File: config.mk
export PLATFORM = asap7
export DESIGN_NAME = pipe_ctrl
export DESIGN_NICKNAME = d
export VERILOG_FILES = /design/src/rtl/pipe_ctrl.sv
export SDC_FILE = /design/constraint.sdc
export NUM_CORES = 1
export LEC_CHECK = 0
export BUFFER_PORTS_ARGS = -buffer_cell BUFx2_ASAP7_75t_R
export CORE_MARGIN = 1.2
export CORE_UTILIZATION = 39
export CORNER = TC
export CTS_BUF_LIST = BUFx16f_ASAP7_75t_R
export DETAILED_ROUTE_END_ITERATION = 12
export GPL_TIMING_DRIVEN = 1
export PLACE_DENSITY_LB_ADDON = 0.3
export SYNTH_ARGS = -nofsm -noshare
export SYNTH_HDL_FRONTEND = slang
export SYNTH_SLANG_ARGS = --single-unit
export TNS_END_PERCENT = 50
File: constraint.sdc
# times in ps, capacitances in fF
create_clock -name clk -period 210 [get_ports clk]
set_input_delay 21 -clock clk [delete_from_list [all_inputs] [get_ports clk]]
set_output_delay 21 -clock clk [all_outputs]
set_load 1 [all_outputs]
File: src/rtl/pipe_ctrl.sv
// pipe_ctrl: stall/flush arbitration and multi-cycle EX sequencing.
// Define PIPE_CTRL_PERF_EN to build the saturating stall_cycles counter.
module pipe_ctrl #(
    parameter int DIV_CYCLES = 32,
    parameter int CNT_W      = $clog2(DIV_CYCLES)
) (
    input  logic        clk,
    input  logic        rst_,
    input  logic        flush_req,
    input  logic        mem_req_stall,
    input  logic        ex_op_madd,
    input  logic        ex_op_div,
    input  logic        id_req_stall,
    output logic [5:0]  stall,
    output logic        flush,
    output logic        madd_phase,
    output logic        div_busy,
    output logic        div_done,
    output logic [31:0] stall_cycles
);

    typedef enum logic [1:0] {
        S_IDLE  = 2'd0,
        S_MADD2 = 2'd1,
        S_DIV   = 2'd2
    } state_t;

    localparam logic [5:0] STALL_MEM = 6'b011111;
    localparam logic [5:0] STALL_EX  = 6'b001111;
    localparam logic [5:0] STALL_ID  = 6'b000111;
    localparam logic [CNT_W-1:0] CNT_LOAD = CNT_W'(DIV_CYCLES - 2);

    state_t           r_state;
    state_t           w_state_nxt;
    logic [CNT_W-1:0] r_cnt;
    logic [CNT_W-1:0] w_cnt_nxt;
    logic [5:0]       w_stall;
    logic             w_flush;
    logic             w_madd_phase;
    logic             w_div_busy;
    logic             w_div_done;

    always_ff @(posedge clk) begin
        if (rst_) begin
            r_state <= S_IDLE;
            r_cnt   <= '0;
        end else begin
            r_state <= w_state_nxt;
            r_cnt   <= w_cnt_nxt;
        end
    end

    // A MEM wait freezes the sequencer; a flush aborts it outright.
    always_comb begin
        w_state_nxt = r_state;
        w_cnt_nxt   = r_cnt;
        if (flush_req) begin
            w_state_nxt = S_IDLE;
            w_cnt_nxt   = '0;
        end else if (!mem_req_stall) begin
            unique case (r_state)
                S_IDLE: begin
                    if (ex_op_div) begin
                        w_state_nxt = S_DIV;
                        w_cnt_nxt   = CNT_LOAD;
                    end else if (ex_op_madd) begin
                        w_state_nxt = S_MADD2;
                    end
                end
                S_MADD2: w_state_nxt = S_IDLE;
                S_DIV: begin
                    if (r_cnt != '0) begin
                        w_cnt_nxt = r_cnt - 1'b1;
                    end else begin
                        w_state_nxt = S_IDLE;
                    end
                end
                default: w_state_nxt = S_IDLE;
            endcase
        end
    end

    always_comb begin
        w_stall      = '0;
        w_flush      = 1'b0;
        w_madd_phase = 1'b0;
        w_div_busy   = 1'b0;
        w_div_done   = 1'b0;
        if (!rst_) begin
            w_madd_phase = (r_state == S_MADD2);
            w_div_busy   = (r_state == S_DIV);
            if (flush_req) begin
                w_flush = 1'b1;
            end else if (mem_req_stall) begin
                w_stall = STALL_MEM;
            end else begin
                unique case (r_state)
                    S_IDLE: begin
                        if (ex_op_div || ex_op_madd) begin
                            w_stall = STALL_EX;
                        end else if (id_req_stall) begin
                            w_stall = STALL_ID;
                        end
                    end
                    S_MADD2: w_stall = '0;
                    S_DIV: begin
                        if (r_cnt != '0) begin
                            w_stall = STALL_EX;
                        end else begin
                            w_div_done = 1'b1;
                        end
                    end
                    default: w_stall = '0;
                endcase
            end
        end
    end

    assign stall      = w_stall;
    assign flush      = w_flush;
    assign madd_phase = w_madd_phase;
    assign div_busy   = w_div_busy;
    assign div_done   = w_div_done;

`ifdef PIPE_CTRL_PERF_EN
    logic [31:0] r_stall_cycles;

    always_ff @(posedge clk) begin
        if (rst_) begin
            r_stall_cycles <= '0;
        end else if (w_stall != 6'd0 && r_stall_cycles != 32'hFFFF_FFFF) begin
            r_stall_cycles <= r_stall_cycles + 32'd1;
        end
    end

    assign stall_cycles = r_stall_cycles;
`else
    assign stall_cycles = 32'h0;
`endif

endmodule

==> run summary, run 1 <==
outcome = finished with violations
failing checks = negative setup slack
Die H = 7.40 um
M2 Use GR = 7.19%
ys flop type = DFFHQNx1
Worst Path Required = 189 ps
M4 Resource Use GR = 5.50%
top cells by area, synth = BUFx2 (27%), DFFHQNx1 (21%), OA21x2 (8.4%)
CTS buffer count = 3
Total GRT Usage = 4.52%
Reg2Reg Setup Slack = 1 ps
I/O Pins = 49
CP Launch Type = flop
GRT Residual Overflow = 0
DRT Pass-1 Iters = 2
Clock transition at path regs = 7 ps
Starting DRT DRC Count = 7
Post-synth ARST share = 0%
clock sinks = 7
root buffer cell = BUFx16f
Detailed Place HPWL = 175 um
Worst EP arrival = 225 ps
Yosys warnings = 1
final hold vios = 0
Synth area leader = BUFx2
ANT nets after route = 0
Post-CTS Hold Buffers = 0
diode count = 0
filler cell count = 144
DRT Wirelength = 205 um
initial core utilization = 43.2%
largest net degree at the start of global routing = 13
Final min period = 246 ps
CTS tree = built
slew margin rel. = 76.2%
vias in the first global route = 763
nets = 130
Die ar. = 54.8 um2
Skew-Pair Late Insertion Delay = 34 ps
gr busiest metal = M3
Final Max Slew Viols = 0
Max-cap violations = 0
post-route insts no fill = 156
P_leak = 12.2 nW
GP Congestion = 0.479
Max Clock Freq = 4.07 GHz
DP Worst Slack = -5.23 ps
final setup margin = -35.8 ps
FF+latch count, synth = 7
Post-Syn Instances = 96
crit end category = primary output
Longest Clk Path Bufs = 2
Netlist Area Pre-Place = 9.75 um2
Final Skew = 1.04 ps
Via density = 4.87
Remaining DRCs = 0
crit path max fanout = 3
M3 Resource Use GR = 7.27%
layout cell share with drive strength beyond 1 = 44.3%
H-tree depth = 1
Worst Hold Class = primary input to flop
first-pass GRT wire length = 302 um
Core ar. = 22.6 um2
Buffers on Ports = 15
Rows = 17
Yosys cell types = 23
area grow syn2layout = 29.6%
Synth top area share = 26.9%
WL per Instance = 1.31 um
Finish-stage setup viols = 5
post-synthesis sequential area ratio = 20.9%
placed instance count = 149
critical path class = flop to primary output
pwr dens = 15,700 mW/mm2
Syn Area/Cell = 0.102 um2
die width = 7.40 um
Slew @ Worst Pin = 76.1 ps
total power = 0.198 mW
via count = 760
period utilization = 117%
RSZ-0062 raised after global routing = yes
Peak VDD IR = 13,200 uV
==> flip-flops by register name (all words and copies together) (netlist names) <==
signal / count
r_state: 2
r_cnt: 5
==> power by group <==
group | switching [mW] | internal, mW
registers | 0.00126 | 0.0419
clock network | 0.0236 | 0.0992
logic | 0.0167 | 0.0153
total | 0.0416 | 0.156
==> worst max-delay path, cell delays in order (launching register included) <==
cell,delay [ps]
DFFHQNx1,55
AND5x2,48
NOR3x1,19
OR3x1,30
AND2x2,20
BUFx3,18
==> Yosys cell counts (2+ instances only) <==
| cell | number |
|---|---|
| BUFx2 | 36 |
| OA21x2 | 8 |
| DFFHQNx1 | 7 |
| AND2x2 | 6 |
| AND3x1 | 6 |
| INVx1 | 5 |
| AO21x1 | 3 |
| AOI21x1 | 3 |
| NOR2x1 | 3 |
| OR3x1 | 3 |
| AND5x1 | 2 |
| NAND2x1 | 2 |
| OA211x2 | 2 |
==> cells in the final DEF (no fill, tap or decap), drive strengths merged <==
| cell type | Yosys | final |
|---|---|---|
| AO21 | 4 | 4 |
| OA21 | 8 | 8 |
| NOR3 | 1 | 1 |
| BUF | 38 | 31 |
| AND5 | 3 | 3 |
| NOR2 | 3 | 3 |
| AND2 | 6 | 6 |
| AND4 | 1 | 1 |
| AOI21 | 3 | 3 |
| INV | 7 | 8 |
| OR3 | 3 | 3 |
| AND3 | 6 | 6 |
| OA211 | 2 | 2 |
| NAND2 | 2 | 2 |
| DFFHQN | 7 | 7 |
| TIELO | 1 | 33 |
| OR5 | 1 | 1 |
==> worst paths after layout <==
path                            endpoint  startpoint  cells after the start
worst max-delay path            stall[3]    r_cnt[4]                      5
worst min-delay path            r_cnt[4]   ex_op_div                      3
worst max register to register  r_cnt[3]  r_state[0]                      3
worst min register to register  r_cnt[3]    r_cnt[3]                      3
==> metrics by stage <==
stage	instance area, um2	util (%)	TNS [ps]	hold WS (ps)
2_1_floorplan	11.2	-	0	45.7
3_3_place_gp	11.3	49.9	-23.8	73.5
3_5_place_dp	11.3	49.9	-19.3	73.0
4_1_cts	12.5	55.5	-171	36.1
5_1_grt	12.6	56.0	-188	38.0
6_report	12.6	56.0	-154	36.6
==> per-layer routing <==
metal	part of all wire (%)	routed length, um
M2	29	59
M3	37	76
M4	20	42
M5	13	27
M6	0	0
M7	0	0
==> final cells by class <==
cell class	count	area (um2)	share of cell area, %
timing repair buffer	28	2.32	18.3
sequential	7	2.06	16.3
clock buffer	3	0.962	7.61
tap	34	0.991	7.84
multi-input combinational	43	4.43	35.1
inverter	7	0.394	3.11
tie	33	1.44	11.4
clock inverter	1	0.0437	0.346
==> repair_timing <==
action                                 4_1_cts  5_1_grt
pin swaps                                    4        1
setup endpoints to repair                    6        9
resized for setup                            6        2
setup buffers                                2        1
endpoints found under the hold margin        0        0
==> cells by family after synthesis <==
logic type,after synthesis,share of synthesized area (%)
buffers and inverters,45,33.2
and+or+nand+nor,26,27.4
AOI/OAI and AO/OA,17,18.1
DFF,7,20.9
other,1,0.448
Note: power is estimated with default switching activity, not from simulation.
==> inputs of run 2 (changes only) <==
CELL_PAD_IN_SITES_DETAIL_PLACEMENT = 0   (was unset)
CELL_PAD_IN_SITES_GLOBAL_PLACEMENT = 2   (was unset)
CORE_UTILIZATION = 20   (was 39)
MAX_ROUTING_LAYER = M5   (was unset)
==> run summary, run 2 (synthesis results as in run 1) <==
clock sinks = 7
final setup margin = -38.4 ps
sequential power share = 21.7%
layout cell share with drive strength beyond 1 = 43.8%
crit end category = primary output
most common cell after layout, fill and taps aside = TIELOx1
CP Launch Type = flop
Worst Hold Class = primary input to flop
Slew @ Worst Pin = 78.1 ps
Reg with most FFs = r_cnt
Die ar. = 88.0 um2
Largest stage delay, worst path = 56 ps
Reg2Reg Capture Point = r_cnt[3]
Peak VDD IR = 6090 uV
dominant delay contributor by cell family on the critical path = simple AND/OR/NAND/NOR gates
RSZ-0062 raised after global routing = yes
combinational fraction of design power = 16.8%
Total GRT Usage = 4.09%
Fin Hold WS = 36.1 ps
CP bufs+invs = 1
CTS buffer count = 3
max reg flops = 5
filler cell count = 245
Post-CTS Hold Buffers = 0
Die H = 9.38 um
Critical-path top delay cell = DFFHQNx1
Rows = 25
Worst EP arrival = 227 ps
Max Clock Freq = 4.03 GHz
worst r2r path cells = 3
largest net degree at the start of global routing = 13
WP depth = 5
pwr dens = 15,200 mW/mm2
Core ar. = 46.7 um2
die width = 9.38 um
M2 Routed Length = 85 um
internal power = 0.158 mW
clock share of power = 61.5%
hold wc startpoint = ex_op_div
CTS tree = built
Longest Clk Path Bufs = 2
critical path class = flop to primary output
Worst Path Required = 189 ps
Clock transition at path regs = 7 ps
outcome = finished with violations
nets = 129
Remaining DRCs = 0
Final min period = 248 ps
P_leak = 12.0 nW
DRT Pass-1 Iters = 2
vias in the first global route = 782
WL per Instance = 1.33 um
ANT nets after route = 0
most frequent cells in the layout = TIELOx1 (33), BUFx3 (17), BUFx2 (9), OA21x2 (8)
first-pass GRT wire length = 339 um
Buffers on Ports = 15
diode count = 0
H-tree depth = 1
DP Worst Slack = -15.0 ps
Finish-stage setup viols = 5
Via density = 4.37
area grow syn2layout = 34.1%
I/O Pins = 49
GP Congestion = 0.496
Reg2Reg Setup Slack = 2 ps
DRT Wirelength = 227 um
failing checks = negative setup slack
Skew-Pair Late Insertion Delay = 34 ps
period utilization = 118%
Final Skew = 0.808 ps
Worst R2R Start = r_state[0]
net switching power = 0.0415 mW
Starting DRT DRC Count = 1
DR WL M4 = 19 um
initial core utilization = 20.9%
crit path max fanout = 4
Detailed Place HPWL = 193 um
Switching Fraction = 20.9%
crit path cell chain = AND5x2, NOR3x1, OR3x1, AND2x2, BUFx3
Worst Hold Endpoint = r_cnt[4]
largest registers = r_cnt (5), r_state (2)
Max-cap violations = 0
root buffer cell = BUFx16f
DR WL M3 = 97 um
final hold vios = 0
slew margin rel. = 75.6%
GRT Residual Overflow = 0
via count = 748
hold path depth = 3
Final Max Slew Viols = 0
-- run 2: changes by cell type in the layout (fill, tap and decap cells not counted), sizes merged --
cell | previous run | this run
BUF | 31 | 30
-- run 2: power groups by stage --
stage	Clock (mW)	Combinational, mW	Sequential [mW]
3_5_place_dp	0	0.0303	0.0438
4_1_cts	0.124	0.0320	0.0432
2_1_floorplan	0	0.0315	0.0442
3_3_place_gp	0	0.0304	0.0438
6_report	0.122	0.0335	0.0432
5_1_grt	0.125	0.0361	0.0433
-- run 2: tightest hold or removal path, delay by kind of cell --
family	cells	cell delay, ps
buffers and inverters	1	18
AND/OR/NAND/NOR	1	18
AO/OA/AOI/OAI	1	23
-- run 2: worst max-delay path by stage --
stage,start,endpoint,slack [ps]
2_1_floorplan,r_cnt[1],stall[3],2
3_3_place_gp,r_cnt[3],stall[3],-15
3_5_place_dp,r_cnt[3],stall[3],-15
4_1_cts,r_cnt[0],stall[3],-40
5_1_grt,r_cnt[0],stall[3],-46
6_report,r_cnt[0],stall[3],-38
-- run 2: routing by layer --
layer | global-route usage, % | share of wire [%]
M2 | 5.71 | 37
M3 | 5.76 | 43
M4 | 2.28 | 8.4
M5 | 1.80 | 11
M6 | - | 0
M7 | - | 0
-- run 2: what timing repair did --
action / in CTS / in global routing
pin swaps: 4 / 1
resized for setup: 6 / 3
setup endpoints to repair: 6 / 7
setup buffers: 1 / 1
-- run 2: final cells by class --
cell class	count	area, um2	share of cell area [%]
tie cells	33	1.44	11.0
clock inverters	1	0.0437	0.334
flip-flops and latches	7	2.06	15.7
multi-input cells	43	4.43	33.9
inverters	7	0.394	3.01
repair buffers	27	2.29	17.5
clock buffers	3	0.962	7.36
well taps	50	1.46	11.1
-- run 2: through the flow --
stage | power, mW | std cells | TNS (ps) | area (um2) | utilization (%)
floorplan | 0.0757 | 128 | 0 | 11.2 | -
global placement | 0.0743 | 165 | -14.7 | 11.7 | 25.1
detailed placement | 0.0741 | 165 | -15.0 | 11.7 | 25.1
CTS | 0.199 | 170 | -143 | 12.9 | 27.7
global route | 0.204 | 171 | -172 | 13.1 | 28.0
finish | 0.199 | 171 | -129 | 13.1 | 28.0
==> inputs of run 3 (changes only) <==
ABC_AREA = 1   (was unset)
CORE_UTILIZATION = 22   (was 20)
==> run summary, run 3 <==
Max Clock Freq = 4.31 GHz
max reg flops = 5
Post-synth top cells = BUFx2 (35), INVx1 (14), NAND2x1 (14)
Rows = 26
Reg2Reg Setup Slack = -0.9 ps
vias in the first global route = 885
outcome = finished with violations
Core ar. = 50.0 um2
Starting DRT DRC Count = 5
design area = 15.8 um2
pwr dens = 13,400 mW/mm2
crit path max fanout = 3
RSZ-0062 raised after global routing = yes
Slew @ Worst Pin = 51.1 ps
Remaining DRCs = 0
CTS buffer count = 3
ys flop type = DFFHQNx1
Worst Path Required = 189 ps
initial core utilization = 22.8%
nets = 158
Final min period = 232 ps
Synth area leader = BUFx2
Max-cap violations = 0
clock sinks = 7
largest registers = r_cnt (5), r_state (2)
Die ar. = 92.0 um2
CTS tree = built
most frequent cells in the layout = TIELOx1 (33), BUFx3 (18), INVx1 (15), NAND2x1 (14), BUFx2 (13)
Worst Hold Class = primary input to flop
H-tree depth = 1
Worst EP arrival = 211 ps
total power = 0.212 mW
period utilization = 111%
I/O Pins = 49
Final Skew = 1.02 ps
root buffer cell = BUFx16f
Via density = 4.26
Post-CTS Hold Buffers = 0
Post-Syn Instances = 115
layout cell share with drive strength beyond 1 = 36.7%
failing checks = negative setup slack
cell with the most instances after synthesis = BUFx2
FF+latch count, synth = 7
final hold vios = 0
Synth top area share = 22.4%
CP Launch Type = flop
Buffers on Ports = 15
top cells by area, synth = BUFx2 (22%), DFFHQNx1 (18%), NAND2x1 (11%)
Yosys cell types = 21
DP Worst Slack = 0.565 ps
die width = 9.59 um
diode count = 0
Die H = 9.59 um
Finish-stage setup viols = 7
crit end category = primary output
critical path class = flop to primary output
GP Congestion = 0.608
final core utilization = 31.6%
via count = 861
Skew-Pair Late Insertion Delay = 34 ps
Yosys warnings = 1
GRT Residual Overflow = 0
DRT Wirelength = 245 um
area grow syn2layout = 38.8%
slew margin rel. = 84.0%
Area after DPL = 13.7 um2
final setup margin = -22.2 ps
largest net degree at the start of global routing = 7
most common cell after layout, fill and taps aside = TIELOx1
Clock transition at path regs = 7 ps
Post-synth ARST share = 0%
Detailed Place HPWL = 214 um
Final Max Slew Viols = 0
WL per Instance = 1.21 um
Reg with most FFs = r_cnt
DRT Pass-1 Iters = 2
first-pass GRT wire length = 379 um
Netlist Area Pre-Place = 11.4 um2
ANT nets after route = 0
Peak VDD IR = 5500 uV
Longest Clk Path Bufs = 2
Syn Area/Cell = 0.0990 um2
P_leak = 14.3 nW
Total GRT Usage = 4.37%
post-synthesis sequential area ratio = 17.9%
## run 3: stage by stage
stage               TNS, ps  std cells  hold slack, ps
finish                -94.3        202            23.4
global route           -163        202            26.8
CTS                    -121        196            23.6
detailed placement        0        187            60.3
global placement          0        187            60.7
floorplan             -25.2        147            36.9
## run 3: logic make-up after synthesis
family | synth area share (%)
buf+inv | 29.8
xor+xnor | 1.41
simple gates | 32.0
compound gates | 18.4
other cells | 0.384
flops | 17.9
## run 3: cell type report
cell class	instances	area (um2)
sequential	7	2.07
inverter	17	0.846
timing repair buffer	34	2.96
fill	278	34.2
clock buffer	3	0.962
tap	52	1.52
multi-input combinational	55	5.96
clock inverter	1	0.0437
tie	33	1.44
## run 3: worst paths after layout
kind / start / cells after the start / endpoint
max: r_cnt[1] / 6 / stall[0]
min: ex_op_div / 4 / r_state[0]
max reg2reg: r_state[0] / 7 / r_cnt[1]
min reg2reg: r_cnt[4] / 2 / r_cnt[4]
## run 3: critical path, cell delays in order, from the launching register on
cell,delay [ps]
DFFHQNx1,59
NAND2x2,26
NOR3x2,18
OAI21x1,20
INVx1,13
AOI21x1,17
BUFx2,23
## run 3: repair_timing
item	4_1_cts	5_1_grt
pin swaps	3	7
setup buffers	5	6
setup endpoints to repair	5	10
resized for setup	4	2
## run 3: per-layer routing
metal  share of wire (%)  wire length [um]  GRT usage [%]  vias up
M7                     0                 0              -        -
M6                     0                 0              -        0
M5                   9.4                23           1.56        0
M4                   8.6                21           2.00       28
M3                    43               105           6.17       61
M2                    39                95           6.78      418
M1                     -                 -              -      354
## run 3: report_power, final
| group | leakage [nW] | switching (mW) | internal (mW) |
|---|---|---|---|
| Combinational | 11.1 | 0.0256 | 0.0195 |
| Sequential | 1.66 | 0.00182 | 0.0421 |
| Clock | 1.56 | 0.0241 | 0.0992 |
